### config.mk
export PLATFORM = asap7
export DESIGN_NAME = uart_receiver
export DESIGN_NICKNAME = d
export VERILOG_FILES = /design/src/rtl/uart_pkg.sv /design/src/rtl/uart_baud_tick.sv /design/src/rtl/uart_receiver.sv
export SDC_FILE = /design/constraint.sdc
export NUM_CORES = 1
export LEC_CHECK = 0
export BUFFER_PORTS_ARGS = -buffer_cell BUFx2_ASAP7_75t_R
export CAP_MARGIN = 5
export CORE_MARGIN = 1.2
export CORE_UTILIZATION = 30
export CORNER = TC
export DETAILED_ROUTE_END_ITERATION = 12
export GPL_TIMING_DRIVEN = 1
export MAX_ROUTING_LAYER = M5
export PLACE_DENSITY_LB_ADDON = 0.3
export SETUP_SLACK_MARGIN = 5.0
export SYNTH_ARGS = -nofsm -noshare
export SYNTH_HDL_FRONTEND = slang
export SYNTH_SLANG_ARGS = --single-unit
### constraint.sdc
# times in ps, capacitances in fF
create_clock -name CLK -period 720 [get_ports CLK]
set_input_delay 36 -clock CLK [delete_from_list [all_inputs] [get_ports CLK]]
set_output_delay 36 -clock CLK [all_outputs]
set_load 0.5 [all_outputs]
### src/rtl/uart_pkg.sv
// uart_pkg: shared definitions for the UART receive path.
//   - uart_state_e : receiver frame states
//   - UART_CLK_FREQ / UART_BAUD / UART_OVERSAMPLE : default line setup
//   - uart_div()   : prescaler divide ratio, also used by the transmitter
//   - uart_maj3()  : 2-of-3 vote used when UART_RX_MAJORITY_EN is defined
package uart_pkg;

  typedef enum logic [1:0] {
    ST_IDLE  = 2'd0,
    ST_START = 2'd1,
    ST_DATA  = 2'd2,
    ST_STOP  = 2'd3
  } uart_state_e;

  localparam int unsigned UART_CLK_FREQ   = 32'd100000000;
  localparam int unsigned UART_BAUD       = 32'd250000;
  localparam int unsigned UART_OVERSAMPLE = 32'd16;

  // Clocks per oversample tick (integer division, 25 at the defaults).
  function automatic int unsigned uart_div(input int unsigned clk_freq,
                                           input int unsigned baud,
                                           input int unsigned oversample);
    return clk_freq / (baud * oversample);
  endfunction

  // Majority of three samples.
  function automatic logic uart_maj3(input logic a, input logic b, input logic c);
    return (a & b) | (a & c) | (b & c);
  endfunction

endpackage

### src/rtl/uart_baud_tick.sv
// uart_baud_tick: oversample prescaler.
//   clk   : system clock
//   rst_n : asynchronous active-low reset
//   clr   : synchronous clear, holds the count at zero
//   tick  : registered one-clock pulse every DIV clocks after clr drops
module uart_baud_tick
  #(
    parameter int unsigned DIV = 32'd25
  ) (
    input  logic clk,
    input  logic rst_n,
    input  logic clr,
    output logic tick
  );

  localparam int unsigned   CW   = (DIV > 32'd1) ? $clog2(DIV) : 32'd1;
  localparam logic [CW-1:0] LAST = CW'(DIV - 32'd1);

  logic [CW-1:0] cnt_q, cnt_d;
  logic          tick_q, tick_d;

  // Next count; tick is registered so it is high exactly while cnt_q == LAST.
  always_comb begin
    cnt_d = cnt_q;
    if (clr) begin
      cnt_d = '0;
    end else if (cnt_q == LAST) begin
      cnt_d = '0;
    end else begin
      cnt_d = cnt_q + CW'(32'd1);
    end
    tick_d = (cnt_d == LAST);
  end

  // Prescaler registers.
  always_ff @(posedge clk or negedge rst_n) begin
    if (!rst_n) begin
      cnt_q  <= '0;
      tick_q <= 1'b0;
    end else begin
      cnt_q  <= cnt_d;
      tick_q <= tick_d;
    end
  end

  assign tick = tick_q;

endmodule

### src/rtl/uart_receiver.sv
// uart_receiver: 8N1 LSB-first UART receiver with valid/ready output.
//   CLK     : system clock (rising edge)
//   RST_N   : asynchronous active-low reset
//   RX      : serial input, asynchronous, idle high
//   DATA    : received byte, stable while VALID=1
//   VALID   : DATA holds an unconsumed byte
//   READY   : consumer takes DATA when VALID && READY
//   FERR    : one-clock pulse, stop bit sampled low
//   OVERRUN : one-clock pulse, byte dropped because VALID was still set
//   BUSY    : receiver is inside a frame
// Optional feature macro: UART_RX_MAJORITY_EN (2-of-3 vote around mid-bit,
// all decisions one tick later).
module uart_receiver
  import uart_pkg::*;
  #(
    parameter int unsigned CLK_FREQ   = UART_CLK_FREQ,
    parameter int unsigned BAUD       = UART_BAUD,
    parameter int unsigned OVERSAMPLE = UART_OVERSAMPLE
  ) (
    input  logic       CLK,
    input  logic       RST_N,
    input  logic       RX,
    output logic [7:0] DATA,
    output logic       VALID,
    input  logic       READY,
    output logic       FERR,
    output logic       OVERRUN,
    output logic       BUSY
  );

  localparam int unsigned   DIV       = uart_div(CLK_FREQ, BAUD, OVERSAMPLE);
  localparam int unsigned   TW        = $clog2(OVERSAMPLE);
  localparam logic [TW-1:0] TICK_LAST = TW'(OVERSAMPLE - 32'd1);
`ifdef UART_RX_MAJORITY_EN
  localparam logic [TW-1:0] EARLY_CNT  = TW'(OVERSAMPLE / 32'd2 - 32'd2);
  localparam logic [TW-1:0] MID_CNT    = TW'(OVERSAMPLE / 32'd2 - 32'd1);
  localparam logic [TW-1:0] DECIDE_CNT = TW'(OVERSAMPLE / 32'd2);
`else
  localparam logic [TW-1:0] DECIDE_CNT = TW'(OVERSAMPLE / 32'd2 - 32'd1);
`endif

  logic          sync1_q, sync1_d, sync2_q, sync2_d, prev_q, prev_d;
  uart_state_e   state_q, state_d;
  logic [TW-1:0] tcnt_q, tcnt_d;
  logic [2:0]    idx_q, idx_d;
  logic [7:0]    shift_q, shift_d;
  logic          done_q, done_d, stop_bit_q, stop_bit_d;
  logic [7:0]    data_q, data_d;
  logic          valid_q, valid_d, ferr_q, ferr_d, ovr_q, ovr_d, busy_q, busy_d;
  logic          tick_s, clr_s, fall_s, decide_s, bit_s, hs_s;
`ifdef UART_RX_MAJORITY_EN
  logic [1:0]    hist_q, hist_d;
`endif

  // Prescaler is held clear while idle, so its phase starts at detection.
  assign clr_s = (state_q == ST_IDLE);

  uart_baud_tick #(.DIV(DIV)) u_baud_tick (
    .clk   (CLK),
    .rst_n (RST_N),
    .clr   (clr_s),
    .tick  (tick_s)
  );

  // Edge detect and per-bit decision point.
  always_comb begin
    fall_s = prev_q & ~sync2_q;
`ifdef UART_RX_MAJORITY_EN
    hist_d = hist_q;
    if (tick_s && (tcnt_q == EARLY_CNT)) begin
      hist_d[1] = sync2_q;
    end else if (tick_s && (tcnt_q == MID_CNT)) begin
      hist_d[0] = sync2_q;
    end else begin
      hist_d = hist_q;
    end
    decide_s = tick_s && (tcnt_q == DECIDE_CNT);
    bit_s    = uart_maj3(hist_q[1], hist_q[0], sync2_q);
`else
    decide_s = tick_s && (tcnt_q == DECIDE_CNT);
    bit_s    = sync2_q;
`endif
  end

  // Synchronizer, frame FSM next state and shift register.
  always_comb begin
    sync1_d    = RX;
    sync2_d    = sync1_q;
    prev_d     = sync2_q;
    state_d    = state_q;
    idx_d      = idx_q;
    shift_d    = shift_q;
    done_d     = 1'b0;
    stop_bit_d = stop_bit_q;

    // Tick counter runs modulo OVERSAMPLE from detection, so mid-bit of every
    // bit lands on the same count value.
    if (state_q == ST_IDLE) begin
      tcnt_d = '0;
    end else if (tick_s) begin
      tcnt_d = (tcnt_q == TICK_LAST) ? '0 : tcnt_q + TW'(32'd1);
    end else begin
      tcnt_d = tcnt_q;
    end

    case (state_q)
      ST_IDLE: begin
        if (fall_s) begin
          state_d = ST_START;
        end else begin
          state_d = ST_IDLE;
        end
      end
      ST_START: begin
        if (decide_s && bit_s) begin
          state_d = ST_IDLE;          // glitch, not a start bit
        end else if (decide_s) begin
          state_d = ST_DATA;
          idx_d   = 3'd0;
        end else begin
          state_d = ST_START;
        end
      end
      ST_DATA: begin
        if (decide_s) begin
          shift_d[idx_q] = bit_s;
          if (idx_q == 3'd7) begin
            state_d = ST_STOP;
          end else begin
            idx_d = idx_q + 3'd1;
          end
        end else begin
          state_d = ST_DATA;
        end
      end
      ST_STOP: begin
        // Leave at mid-stop so a back-to-back start edge is not missed.
        if (decide_s) begin
          state_d    = ST_IDLE;
          done_d     = 1'b1;
          stop_bit_d = bit_s;
        end else begin
          state_d = ST_STOP;
        end
      end
      default: begin
        state_d = ST_IDLE;
      end
    endcase
  end

  // Output stage: acts one clock after the stop decision.
  always_comb begin
    hs_s    = valid_q & READY;
    data_d  = data_q;
    valid_d = valid_q & ~hs_s;
    ferr_d  = 1'b0;
    ovr_d   = 1'b0;
    if (done_q && !stop_bit_q) begin
      ferr_d = 1'b1;
    end else if (done_q && (!valid_q || hs_s)) begin
      // A handshake in the same cycle frees the slot for the new byte.
      data_d  = shift_q;
      valid_d = 1'b1;
    end else if (done_q) begin
      ovr_d = 1'b1;
    end else begin
      data_d = data_q;
    end
    busy_d = (state_q != ST_IDLE);
  end

  // All receiver registers.
  always_ff @(posedge CLK or negedge RST_N) begin
    if (!RST_N) begin
      sync1_q    <= 1'b0;
      sync2_q    <= 1'b0;
      prev_q     <= 1'b0;
      state_q    <= ST_IDLE;
      tcnt_q     <= '0;
      idx_q      <= 3'd0;
      shift_q    <= 8'd0;
      done_q     <= 1'b0;
      stop_bit_q <= 1'b0;
      data_q     <= 8'd0;
      valid_q    <= 1'b0;
      ferr_q     <= 1'b0;
      ovr_q      <= 1'b0;
      busy_q     <= 1'b0;
`ifdef UART_RX_MAJORITY_EN
      hist_q     <= 2'b00;
`endif
    end else begin
      sync1_q    <= sync1_d;
      sync2_q    <= sync2_d;
      prev_q     <= prev_d;
      state_q    <= state_d;
      tcnt_q     <= tcnt_d;
      idx_q      <= idx_d;
      shift_q    <= shift_d;
      done_q     <= done_d;
      stop_bit_q <= stop_bit_d;
      data_q     <= data_d;
      valid_q    <= valid_d;
      ferr_q     <= ferr_d;
      ovr_q      <= ovr_d;
      busy_q     <= busy_d;
`ifdef UART_RX_MAJORITY_EN
      hist_q     <= hist_d;
`endif
    end
  end

  assign DATA    = data_q;
  assign VALID   = valid_q;
  assign FERR    = ferr_q;
  assign OVERRUN = ovr_q;
  assign BUSY    = busy_q;

endmodule

== Word level (Yosys, flattened, before mapping) ==
Cells that the tools add are included.

* Shifts and indexed selects: 0
* Reduce and logical (&&, ||, !) cells: 16
* $mul: 0
* Order comparisons: 2
* Bitwise gates (word level): 6
* Eq/ne operators: 13
* Muxes and demuxes: 28
* Add/subtract/negate cells: 3
* Divide/modulo/power cells: 0

{| class="wikitable"
|+ Operators by type and width
! operator !! count
|-
| $mux 3 || 4
|-
| $mux 4 || 3
|-
| $eq 5x5->1 const B || 2
|-
| $mux 1 || 10
|-
| $mux 2 || 5
|-
| $mux 5 || 2
|-
| $bwmux 8 || 1
|-
| $ne 2x2->1 const B || 4
|-
| $pmux 2 s4 || 1
|-
| $pmux 3 s2 || 1
|-
| $reduce_and 2->1 || 3
|-
| $reduce_bool 2->1 || 3
|-
| $add 5x1->5 const B || 1
|-
| $logic_and 1x1->1 || 5
|-
| $reduce_and 5->1 || 1
|-
| $add 4x1->4 const B || 1
|-
| $eq 2x2->1 const B || 2
|-
| $eq 4x3->1 const B || 1
|-
| $eq 4x4->1 const B || 1
|-
| $lt 3x4->1 const B || 1
|-
| $add 3x1->3 const B || 1
|-
| $and 1x1->1 || 3
|-
| $demux 1 s3 || 1
|-
| $eq 3x3->1 const B || 1
|-
| 7 further kinds || 10
|}

* RAM bits: 0
* Register bits: 40
* Memories: 0
* Logic and storage cells: 84
* Latch bits: 0
* Memory bits (read-only): 0

== Longest topological paths before layout ==
Gate-level depths: netlist of the first run.

* Depth after elaboration: 5
* Depth in mapped cells: 6
* Gate-level depth less buffers: 4

== Cells and area by module ==
A second synthesis of the first run with hierarchy kept.

* Cell total of the unflattened synthesis: 187
* Area, all modules: 28.066 um2

{| class="wikitable"
|+ By module, submodules not included
! module !! cells each !! times used !! area an instance (um2)
|-
| uart_receiver || 154 || 1 || 23.343
|-
| uart_baud_tick || 33 || 1 || 4.724
|}

== Worst setup path after synthesis of the first run ==
Ideal clock, no wire load.

* Path kind: register to register
* Start point: register u_baud_tick.tick_q (netlist: u_baud_tick.tick)
* End point: register shift_q[5]
* Data required time: 712.3 ps
* Arrival time: 264.1 ps
* Setup time: 7.7 ps
* Stages on the path, launching flop included: 7
* Clock period less this slack: 271.8 ps
* Setup slack: 448.2 ps
* Path through: DFFASRHQNx1 OR4x1 BUFx6f OR5x1 BUFx6f OR3x1 AND2x4

* Cells in the longest elaborated chain, start to end: 2

{| class="wikitable"
|+ Ends and longest elaborated chain
! item !! line !! source
|-
| from (decl) || uart_baud_tick.sv:20 || <nowiki>logic tick_q, tick_d;</nowiki>
|-
| from (signal assigned) || uart_baud_tick.sv:42 || <nowiki>tick_q <= tick_d;</nowiki>
|-
| $logic_and 1x1->1 || uart_receiver.sv:80 || <nowiki>decide_s = tick_s && (tcnt_q == DECIDE_CNT);</nowiki>
|-
| $reduce_and 2->1 (no line) || -- ||
|-
| to (signal assigned) || uart_receiver.sv:200 || <nowiki>shift_q <= shift_d;</nowiki>
|-
| to (decl) || uart_receiver.sv:46 || <nowiki>logic [7:0] shift_q, shift_d;</nowiki>
|}

Every way passes these cells.
A chain may end at the register's enable or synchronous reset.

== Worst setup path after layout of the first run ==
* Start point: register u_baud_tick.tick_q (netlist: u_baud_tick.tick)
* End point: register shift_q[4]

The elaborated chain is that of the path after synthesis.

==> summary.md, run 1 <==
| Metric | Value |
|---|---|
| Final hold violations | `0` |
| Flops & latches, synth | `40` |
| Internal power | `0.00007870 W` |
| Register area share after synthesis | `0.5436` |
| Overflow after GRT | `0` |
| Clk pwr share | `0.290` |
| CP required | `772 ps` |
| Die X | `12.04 µm` |
| DP HPWL | `292.9 µm` |
| Fin area | `32.91 µm²` |
| GRT Total Usage | `0.04734` |
| Die Y | `12.04 µm` |
| Highest clock rate | `around 3.3 GHz` |
| Post-CTS sizing | `0` |
| Post-synth top cells | `DFFASRHQNx1, INVx1, NAND2x1` |
| Most numerous cell in the Yosys netlist | `DFFASRHQNx1` |
| # diodes | `0` |
| Slew HR | `0.4399` |
| Routed length per placed instance | `1.342 µm` |
| Startpoint Class | `register` |
| RSZ-0062 raised after global routing | `no` |
| Drt first-iter violations | `56` |
| Minimum clock period | `298.5 ps` |
| ANT nets after route | `0` |
| Ports | `16` |
| Yosys warning total | `1` |
| Row count | `35` |
| Cell count after synthesis | `about 180` |
| Starting density of the core | `0.3088` |
| Slew Viols, Final | `0` |
| Ys async rst share | `1.000` |
| Logic pwr share | `0.220` |
| First-pass GRT wire length | `707 µm` |
| Htree depth | `2` |
| Vias | `1,708` |
| Share of cells above drive strength 1 | `0.2667` |
| Worst Path Max Fanout | `9` |
| Routability cong. | `0.5411` |
| Num CTS Buffers | `5` |
| Post-Route WL | `about 420 µm` |
| Placed cell area | `31.99 µm²` |
| Sw frac | `0.3483` |
| Status | `finished, final reports clean` |
| Leakage | `~23 nW` |
| Clk root buf | `BUFx2` |
| Die ar. | `145.0 µm²` |
| Cell Count, Final, Fillers Out | `310` |
| Dpl cells | `299` |
| Crit path kind | `reg2reg` |
| Cell Pwr Density | `3671 nW/µm²` |
| Area delta synth->final | `17.98%` |
| Crit end category | `register` |
| Vias in the first global route | `between 1,000 and 1,500` |
| # nets final | `243` |
| Avg Cell Area, Syn | `0.1524 µm²` |
| TritonCTS clock tree | `done` |
| Synth Flop Type | `DFFASRHQNx1` |
| Worst min-delay path class | `in2reg` |
| VDD IR max | `954.8 µV` |
| Synth top area share | `0.5436` |
| Core ar. | `approximately 90 µm²` |
| Drt drc | `0` |
| Arrival time worst endpoint | `about 350 ps` |
| PortBufs | `15` |
| Clock Skew | `4.927 ps` |
| Synth area leaders | `DFFASRHQNx1, OA21x2, NAND2x1, OAI21x1, INVx1` |
| CTS Sinks | `40` |
| CTS clk-pin slew, worst paths | `37 ps` |
| Deepest clock path buffer count | `2` |
| Worst-margin pin slew | `179.2 ps` |
| Mapped Area | `27.89 µm²` |
| Setup Buffers After CTS | `0` |
| Largest net degree at the start of global routing | `a little over 40` |
| CTS Hold Bufs | `3` |
| Later-pin clock latency in the skew report | `roughly 54 ps` |
| Post-synth top area cell | `DFFASRHQNx1` |
| Final setup viols | `0` |
| Iteration count of the initial detailed-routing pass | `2` |
| MaxCap Viol Count | `0` |
| Fin Setup TNS | `0 ps` |
| Avg Vias per Cell | `5.510` |
| Layout fillers | `466` |
| Final cycle utilization of the critical path | `0.4146` |
| Switch Pwr | `0.00004206 W` |
| Flop pwr share | `0.490` |
| Synth cell types | `24` |
-- logic make-up after synthesis --
group / Yosys count / share of synthesized area
AO/OA/AOI/OAI: 38 / 0.1479
XOR/XNOR: 2 / 0.01150
buffers and inverters: 35 / 0.06900
flip-flops: 40 / 0.5436
other: 1 / 0.001568
AND/OR/NAND/NOR: 67 / 0.2263
-- metrics by stage --
step | util | setup WS [ps] | hold WS, ps | total power, W
6_report | 0.3643 | 421.5 | 4.288 | 0.0001208
5_1_grt | 0.3643 | 416.1 | 0.05089 | 0.0001264
4_1_cts | 0.3643 | 422.8 | 2.696 | 0.0001223
3_5_place_dp | 0.3542 | 428.0 | 41.53 | 0.00008712
3_3_place_gp | 0.3542 | 432.7 | 41.53 | 0.00008689
2_1_floorplan | - | 448.2 | 14.84 | 0.00008381
-- flip-flops by register name (all words and copies together), names as in the netlist, 2 cells and up --
name and count:
u_baud_tick.cnt_q 5, shift_q 8, idx_q 3, state_q 2, tcnt_q 4, DATA 8
-- path summary, 6_finish.rpt --
kind                                                  from                     end  slack [ps]  cells past startpoint
worst max-delay path            u_baud_tick.tick$_DFF_PN0_  shift_q[4]$_DFFE_PN0P_         421                      4
max in group asynchronous                            RST_N       OVERRUN$_DFF_PN0_         672                      1
worst min-delay path                                 READY         VALID$_DFF_PN0_           4                      3
worst min register to register           sync1_q$_DFF_PN0_         bit_s$_DFF_PN0_          45                      1
min in group asynchronous                            RST_N     DATA[2]$_DFFE_PN0P_          10                      1
worst max register to register  u_baud_tick.tick$_DFF_PN0_  shift_q[4]$_DFFE_PN0P_         421                      4
-- worst max-delay path, cell delays in order, from the launching register on --
cell and delay (ps):
DFFASRHQNx1 85, OR4x1 67, OR5x1 81, OR3x1 42, AND2x4 21
-- power by group through the flow --
stage	logic [W]	registers (W)	clock network, W
after floorplan	0.0000256	0.0000582	0
after global placement	0.0000262	0.0000607	0
after detailed placement	0.0000262	0.0000609	0
after CTS	0.0000266	0.0000593	0.0000364
after global routing	0.0000280	0.0000599	0.0000385
final	0.0000265	0.0000592	0.0000351
-- layout by cell type (no fill, tap or decap) --
cell type / count
NOR2x1: 5
AND2x2: 7
AND4x1: 2
OAI21x1: 11
AND3x1: 6
OA21x2: 15
OAI22x1: 2
TIEHIx1: 40
AND5x1: 1
OR3x1: 13
OR2x2: 4
AND2x4: 4
BUFx2: 24
BUFx8: 1
OR4x1: 5
AO21x1: 5
OA211x2: 5
OR5x1: 2
DFFASRHQNx1: 40
XOR2x2: 2
INVx4: 1
NAND2x1: 17
INVx1: 27
OR4x2: 1
-- final cells by class --
cell class              instances  area [µm²]  area share
repair buffers                 18       1.312     0.03988
tie cells                      40       1.750     0.05317
well taps                      70       2.041     0.06203
inverters                      27       1.181     0.03589
clock buffers                   7      0.6124     0.01861
flip-flops and latches         40       15.16      0.4608
multi-input cells             107       10.76      0.3270
clock inverters                 1     0.08748    0.002658
-- per-layer routing --
layer,wire (µm),share of wire,GRT usage
M3,193,0.46,0.06726
M5,7,0.017,0.008921
M6,0,0,-
M2,188,0.45,0.08818
M7,0,0,-
M4,26,0.063,0.01352
Note: power is estimated with default switching activity, not from simulation.
==> run 2: changes to the inputs <==
--- a/config.mk
+++ b/config.mk
@@ -5,6 +5,7 @@
 export SDC_FILE = /design/constraint.sdc
 export NUM_CORES = 1
 export LEC_CHECK = 0
+export ABC_AREA = 1
 export BUFFER_PORTS_ARGS = -buffer_cell BUFx2_ASAP7_75t_R
 export CAP_MARGIN = 5
 export CORE_MARGIN = 1.2
==> constraint.sdc (replaced) <==
# times in ps, capacitances in fF
create_clock -name CLK -period 297 [get_ports CLK]
set_input_delay 14.85 -clock CLK [delete_from_list [all_inputs] [get_ports CLK]]
set_output_delay 14.85 -clock CLK [all_outputs]
set_load 0.5 [all_outputs]
==> run 2 against run 1 <==
Effect of this change: fmax up 22%; routed wire length up 1.7%; sequential share of layout area down 3.6 points; power rose to 2.6 times the previous value; final area up 8.6%; non-clock buffer count up 3; cell count up 10%; largest cell class unchanged; die area up 6.1%; largest power group unchanged; setup slack worse by 370 ps.
==> summary.md, run 2 <==
| Metric | Value |
|---|---|
| Later-pin clock latency in the skew report | `53 ps (about the same)` |
| Startpoint Class | `register` |
| GRT Total Usage | `0.04732 (about the same)` |
| Final cycle utilization of the critical path | `0.8264 (+0.4118)` |
| Mapped Area | `30.02 µm² (+7.6%)` |
| Switch Pwr | `0.0001113 W (+160%)` |
| Num CTS Buffers | `5 (unchanged)` |
| Layout fillers | `487 (+4.5%)` |
| Largest net degree at the start of global routing | `41 (unchanged)` |
| Drt first-iter violations | `40 (-29%)` |
| Vias | `1,716 (+0.47%)` |
| Cell count after synthesis | `205 (+12%)` |
| Cell Pwr Density | `8798 nW/µm² (+140%)` |
| Leakage | `22.38 nW (-2.8%)` |
| Yosys warning total | `1 (unchanged)` |
| Status | `finished, final reports clean` |
| Htree depth | `2 (unchanged)` |
| Worst min-delay path class | `in2async` |
| Fin Setup TNS | `0 ps (unchanged)` |
| Area delta synth->final | `18.99%` |
| Overflow after GRT | `0 (unchanged)` |
| ANT nets after route | `0 (unchanged)` |
| Highest clock rate | `4.074 GHz (+22%)` |
| Most numerous cell in the Yosys netlist | `DFFASRHQNx1` |
| Dpl cells | `328 (+9.7%)` |
| Synth Flop Type | `DFFASRHQNx1` |
| R2R depth | `5 (+1)` |
| Starting density of the core | `0.3108 (+0.002034)` |
| Synth cell types | `24 (unchanged)` |
| Worst r2r dst | `idx_q[1]$_DFFE_PN0P_` |
| Final setup viols | `0 (unchanged)` |
| Avg Vias per Cell | `5.032 (-8.7%)` |
| Slew Viols, Final | `0 (unchanged)` |
| Routed length per placed instance | `1.240 µm (-7.6%)` |
| Drt drc | `0 (unchanged)` |
| DP HPWL | `322.1 µm (+10%)` |
| Worst-margin pin slew | `170.8 ps (-8.449 ps)` |
| Most frequent cells in the layout | `DFFASRHQNx1, TIEHIx1, INVx1` |
| Post-Route WL | `423 µm (+1.7%)` |
| Cell Count, Final, Fillers Out | `341 (+10%)` |
| Die ar. | `153.8 µm² (+6.1%)` |
| Minimum clock period | `245.4 ps (-53.09 ps)` |
| Crit end category | `register` |
| Worst Path Max Fanout | `4 (-5)` |
| Clk pwr share | `0.263 (-0.027)` |
| DR WL M4 | `19 µm (-27%)` |
| MaxCap Viol Count | `0 (unchanged)` |
| Post-CTS sizing | `0 (unchanged)` |
| Internal power | `0.0002030 W (+160%)` |
| Synth area leaders | `DFFASRHQNx1, NOR2x1, NAND3x1, INVx1, OAI21x1` |
| # diodes | `0 (unchanged)` |
| Row count | `36 (+2.9%)` |
| Flop pwr share | `0.484 (-0.006)` |
| R2r setup slk | `52 ps (-370 ps)` |
| DRT M2 WL | `184 µm (-2.1%)` |
| Avg Cell Area, Syn | `0.1464 µm² (-3.9%)` |
| Routability cong. | `0.5687 (+5.1%)` |
| Ports | `16 (unchanged)` |
| Share of cells above drive strength 1 | `0.2045 (-0.06221)` |
| Deepest clock path buffer count | `2 (unchanged)` |
| Ys async rst share | `1.000 (unchanged)` |
| Post-synth top area cell | `DFFASRHQNx1` |
| RSZ-0062 raised after global routing | `no` |
| First-pass GRT wire length | `731 µm (+3.4%)` |
| CP required | `332 ps (-440 ps)` |
| Arrival time worst endpoint | `280 ps (-70 ps)` |
| Post-synth top cells | `DFFASRHQNx1, INVx1, NOR2x1` |
| M3 routed WL | `205 µm (+6.2%)` |
| Slew HR | `0.4663 (+0.02640)` |
| Synth top area share | `0.5051 (-0.03855)` |
| R2r startpoint | `tcnt_q[1]$_DFFE_PN0P_` |
| Clk root buf | `BUFx2` |
| Sw frac | `0.3541 (+0.005857)` |
| Flops & latches, synth | `40 (unchanged)` |
| Core ar. | `96.58 µm² (+6.9%)` |
| PortBufs | `15 (unchanged)` |
| CTS Sinks | `40 (unchanged)` |
| Register area share after synthesis | `0.5051 (-0.03855)` |
| Final hold violations | `0 (unchanged)` |
| Vias in the first global route | `1,663 (+13%)` |
| Iteration count of the initial detailed-routing pass | `3 (+1)` |
| CTS clk-pin slew, worst paths | `35 ps (-2 ps)` |
| TritonCTS clock tree | `done` |
| Logic pwr share | `0.253 (+0.033)` |
| Crit path kind | `reg2reg` |
| VDD IR max | `2745 µV (+190%)` |
| Clock Skew | `4.918 ps (-0.008290 ps)` |
| Die Y | `12.40 µm (+3.0%)` |
| # nets final | `273 (+12%)` |
| Die X | `12.40 µm (+3.0%)` |
run 2: kinds of logic (layout without fill, tap and decap cells):
family,after synthesis,count (layout),synth area share
simple gates,80,80,0.2817
compound gates,37,37,0.1277
xor+xnor,1,1,0.005342
buf+inv,46,71,0.07868
flops,40,40,0.5051
other cells,1,40,0.001457
run 2: power groups by stage:
| stage | combinational [W] | clock [W] | sequential (W) |
|---|---|---|---|
| 6_report | 0.0000796 | 0.0000825 | 0.000152 |
| 5_1_grt | 0.0000846 | 0.0000891 | 0.000153 |
| 4_1_cts | 0.0000806 | 0.0000855 | 0.000152 |
| 3_5_place_dp | 0.0000792 | 0 | 0.000156 |
| 3_3_place_gp | 0.0000785 | 0 | 0.000156 |
| 2_1_floorplan | 0.0000689 | 0 | 0.000154 |
run 2: worst max path at each step:
stage               cells after the start  slack, ps                    to                    from
CTS                                     5         51  idx_q[1]$_DFFE_PN0P_   tcnt_q[1]$_DFFE_PN0P_
finish                                  5         52  idx_q[1]$_DFFE_PN0P_   tcnt_q[1]$_DFFE_PN0P_
global route                            7         41  idx_q[1]$_DFFE_PN0P_  state_q[1]$_DFFE_PN0P_
floorplan                               7         71  idx_q[0]$_DFFE_PN0P_  state_q[1]$_DFFE_PN0P_
detailed placement                      5         57  idx_q[1]$_DFFE_PN0P_   tcnt_q[1]$_DFFE_PN0P_
global placement                        5         56  idx_q[1]$_DFFE_PN0P_   tcnt_q[1]$_DFFE_PN0P_
run 2: worst max-delay path, cell delays in order (launching register included):
cell	delay [ps]
DFFASRHQNx1	92
NOR3x1	37
NAND3x1	31
OAI21x1	36
NOR2x1	18
NOR2x1	12
run 2: timing repair:
item,4_1_cts,5_1_grt
setup buffers,0,0
endpoints found under the hold margin,43,0
hold buffers,6,0
run 2: routing by layer:
layer	global-route usage	up-vias	share of wire
M1	-	714	-
M2	0.08351	952	0.43
M3	0.07099	39	0.48
M4	0.008648	11	0.045
M5	0.01459	0	0.031
M6	-	0	0
M7	-	-	0
run 2: final cells by class:
class	instances	area [µm²]	share of cell area
Tap cell	72	2.100	0.05878
Multi-Input combinational cell	118	12.45	0.3486
Inverter	43	2.085	0.05837
Clock buffer	7	0.6415	0.01796
Timing Repair Buffer	21	1.531	0.04286
Tie cell	40	1.750	0.04898
Sequential cell	40	15.16	0.4245
run 2: stage by stage:
step,power [W],instance area (µm²),setup slack (ps),util,hold slack [ps]
floorplan,0.0002232,31.73,70.67,-,-6.313
global placement,0.0002342,34.64,55.87,0.3587,21.00
detailed placement,0.0002351,34.64,57.06,0.3587,20.97
CTS,0.0003183,35.72,50.93,0.3699,6.244
global route,0.0003269,35.72,41.26,0.3699,4.960
finish,0.0003143,35.72,51.56,0.3699,4.829
==> run 3: changes to the inputs <==
==> constraint.sdc (replaced) <==
# times in ps, capacitances in fF
create_clock -name CLK -period 230 [get_ports CLK]
set_input_delay 11.5 -clock CLK [delete_from_list [all_inputs] [get_ports CLK]]
set_output_delay 11.5 -clock CLK [all_outputs]
set_load 0.5 [all_outputs]
==> run 3 against run 2 <==
Effect of this change: the flow now finishes with violations (negative hold slack); via count rose by 7.2%; sequential cell count did not move; die area did not move; final area rose by 6.5%; setup slack got worse by 47 ps; first-iteration DRC count rose by 2.5%; combinational power rose by 61%; cell count rose by 7.0%; critical path type unchanged.
==> summary.md, run 3 (same netlist as run 2, synthesis figures left out) <==
| Metric | Value |
|---|---|
| Status | `finished with violations` |
| Failing checks | `negative hold slack` |
| GRT Total Usage | `0.04962 (+0.002300)` |
| MaxCap Viol Count | `0 (unchanged)` |
| Starting density of the core | `0.3108 (unchanged)` |
| Drt drc | `0 (unchanged)` |
| Final hold violations | `3 (+3)` |
| Area delta synth->final | `26.71%` |
| Minimum clock period | `225.9 ps (-19.57 ps)` |
| Die X | `12.40 µm (unchanged)` |
| Final cycle utilization of the critical path | `0.9820 (+0.1557)` |
| M3 routed WL | `207 µm (+0.98%)` |
| Share of cells above drive strength 1 | `0.2730 (+0.06858)` |
| Clock Skew | `6.708 ps (+1.789 ps)` |
| VDD IR max | `5193 µV (+89%)` |
| Highest clock rate | `4.427 GHz (+8.7%)` |
| Ports | `16 (unchanged)` |
| RSZ-0062 raised after global routing | `yes` |
| Top Layer Used | `M5` |
| Arrival time worst endpoint | `263 ps (-17 ps)` |
| First-pass GRT wire length | `777 µm (+6.3%)` |
| Fin area | `38.04 µm² (+6.5%)` |
| TritonCTS clock tree | `done` |
| Routed length per placed instance | `1.197 µm (-3.5%)` |
| Worst hold slack | `-1.209 ps (-6.038 ps)` |
| Worst-margin pin slew | `176.5 ps (+5.691 ps)` |
| CTS clk-pin slew, worst paths | `39 ps (+4 ps)` |
| PortBufs | `15 (unchanged)` |
| Routability cong. | `0.6195 (+8.9%)` |
| Slew HR | `0.4485 (-0.01778)` |
| DR WL M4 | `23 µm (+21%)` |
| Final setup viols | `0 (unchanged)` |
| Vias in the first global route | `1,781 (+7.1%)` |
| CP required | `268 ps (-64 ps)` |
| # nets final | `296 (+8.4%)` |
| Drt first-iter violations | `41 (+2.5%)` |
| Most frequent cells in the layout | `DFFASRHQNx1, TIEHIx1, INVx1` |
| Worst min-delay path class | `in2async` |
| Core ar. | `96.58 µm² (unchanged)` |
| Leakage | `27.22 nW (+22%)` |
| Iteration count of the initial detailed-routing pass | `4 (+1)` |
| Die Y | `12.40 µm (unchanged)` |
| Cell Count, Final, Fillers Out | `365 (+7.0%)` |
| Vias | `1,839 (+7.2%)` |
| Post-Route WL | `437 µm (+3.3%)` |
| Startpoint Class | `register` |
| DP HPWL | `330.9 µm (+2.7%)` |
| Row count | `36 (unchanged)` |
| DRT M2 WL | `195 µm (+6.0%)` |
| # diodes | `0 (unchanged)` |
| CTS Sinks | `40 (unchanged)` |
| Crit end category | `register` |
| Fin util | `0.3939 (+0.02400)` |
| Cell Pwr Density | `11,440 nW/µm² (+30%)` |
| Worst Path Max Fanout | `5 (+1)` |
| Overflow after GRT | `0 (unchanged)` |
| Die ar. | `153.8 µm² (unchanged)` |
| Placed cell area | `35.98 µm² (+3.9%)` |
| Dpl cells | `342 (+4.3%)` |
| Later-pin clock latency in the skew report | `55 ps (+3 ps)` |
| Largest net degree at the start of global routing | `41 (unchanged)` |
| Num CTS Buffers | `5 (unchanged)` |
| Crit path kind | `reg2reg` |
| ANT nets after route | `0 (unchanged)` |
| Clk root buf | `BUFx2` |
| Deepest clock path buffer count | `2 (unchanged)` |
| Htree depth | `2 (unchanged)` |
| Avg Vias per Cell | `5.038 (+0.12%)` |
| Layout fillers | `484 (-0.62%)` |
| Slew Viols, Final | `0 (unchanged)` |
## run 3: power breakdown
part / switching (W) / total, W / internal, W
clock: 0.0000709 / 0.000115 / 0.0000443
combinational: 0.0000671 / 0.000128 / 0.0000607
sequential: 0.0000199 / 0.000192 / 0.000172
## run 3: layer usage
| layer | vias to the layer above | global-route usage |
|---|---|---|
| M7 | - | - |
| M6 | 0 | - |
| M5 | 0 | 0.01243 |
| M4 | 10 | 0.009958 |
| M3 | 46 | 0.07279 |
| M2 | 1022 | 0.09137 |
| M1 | 761 | - |
## run 3: path summary, 6_finish.rpt
kind                            slack, ps  cells past startpoint                endpoint                        from
worst max-delay path                    4                      6  shift_q[0]$_DFFE_PN0P_  u_baud_tick.tick$_DFF_PN0_
worst min-delay path                   -1                      2          BUSY$_DFF_PN0_                       RST_N
worst max register to register          4                      6  shift_q[0]$_DFFE_PN0P_  u_baud_tick.tick$_DFF_PN0_
worst min register to register         45                      1         bit_s$_DFF_PN0_           sync1_q$_DFF_PN0_
max in group asynchronous             193                      2     DATA[0]$_DFFE_PN0P_                       RST_N
min in group CLK                       10                      5       OVERRUN$_DFF_PN0_                       READY
## run 3: critical path: stages, from the launching register on
cell         delay, ps
DFFASRHQNx1         79
NOR2x2              23
NAND2x2             19
NOR2x2              22
NAND3x1             34
OAI21x1             17
NAND2x1             15
## run 3: area by class of cell
type | count | area [µm²] | share of cell area
Clock buffer | 6 | 0.5686 | 0.01495
Clock inverter | 2 | 0.1604 | 0.004216
Inverter | 43 | 2.085 | 0.05481
Multi-Input combinational cell | 118 | 12.51 | 0.3289
Sequential cell | 40 | 15.16 | 0.3986
Tap cell | 72 | 2.100 | 0.05519
Tie cell | 40 | 1.750 | 0.04599
Timing Repair Buffer | 44 | 3.703 | 0.09736
## run 3: metrics by stage
| stage | hold WS, ps | total power, W | worst slack, ps | setup TNS (ps) |
|---|---|---|---|---|
| detailed placement | 17.19 | 0.0003114 | 0.4977 | 0 |
| global route | 2.975 | 0.0004533 | -6.578 | -39.30 |
| finish | -1.209 | 0.0004352 | 4.130 | 0 |
| CTS | 0.1423 | 0.0004387 | 4.067 | 0 |
| global placement | 17.01 | 0.0003102 | 5.758 | 0 |
| floorplan | -9.663 | 0.0002882 | 3.671 | 0 |
## run 3: what timing repair did
action                                  CTS  global route
resized for setup                         0             1
hold buffers                              6             1
setup buffers                             7             1
endpoints found under the setup margin    9            14
pin swaps                                 4            10
endpoints found under the hold margin    43             1
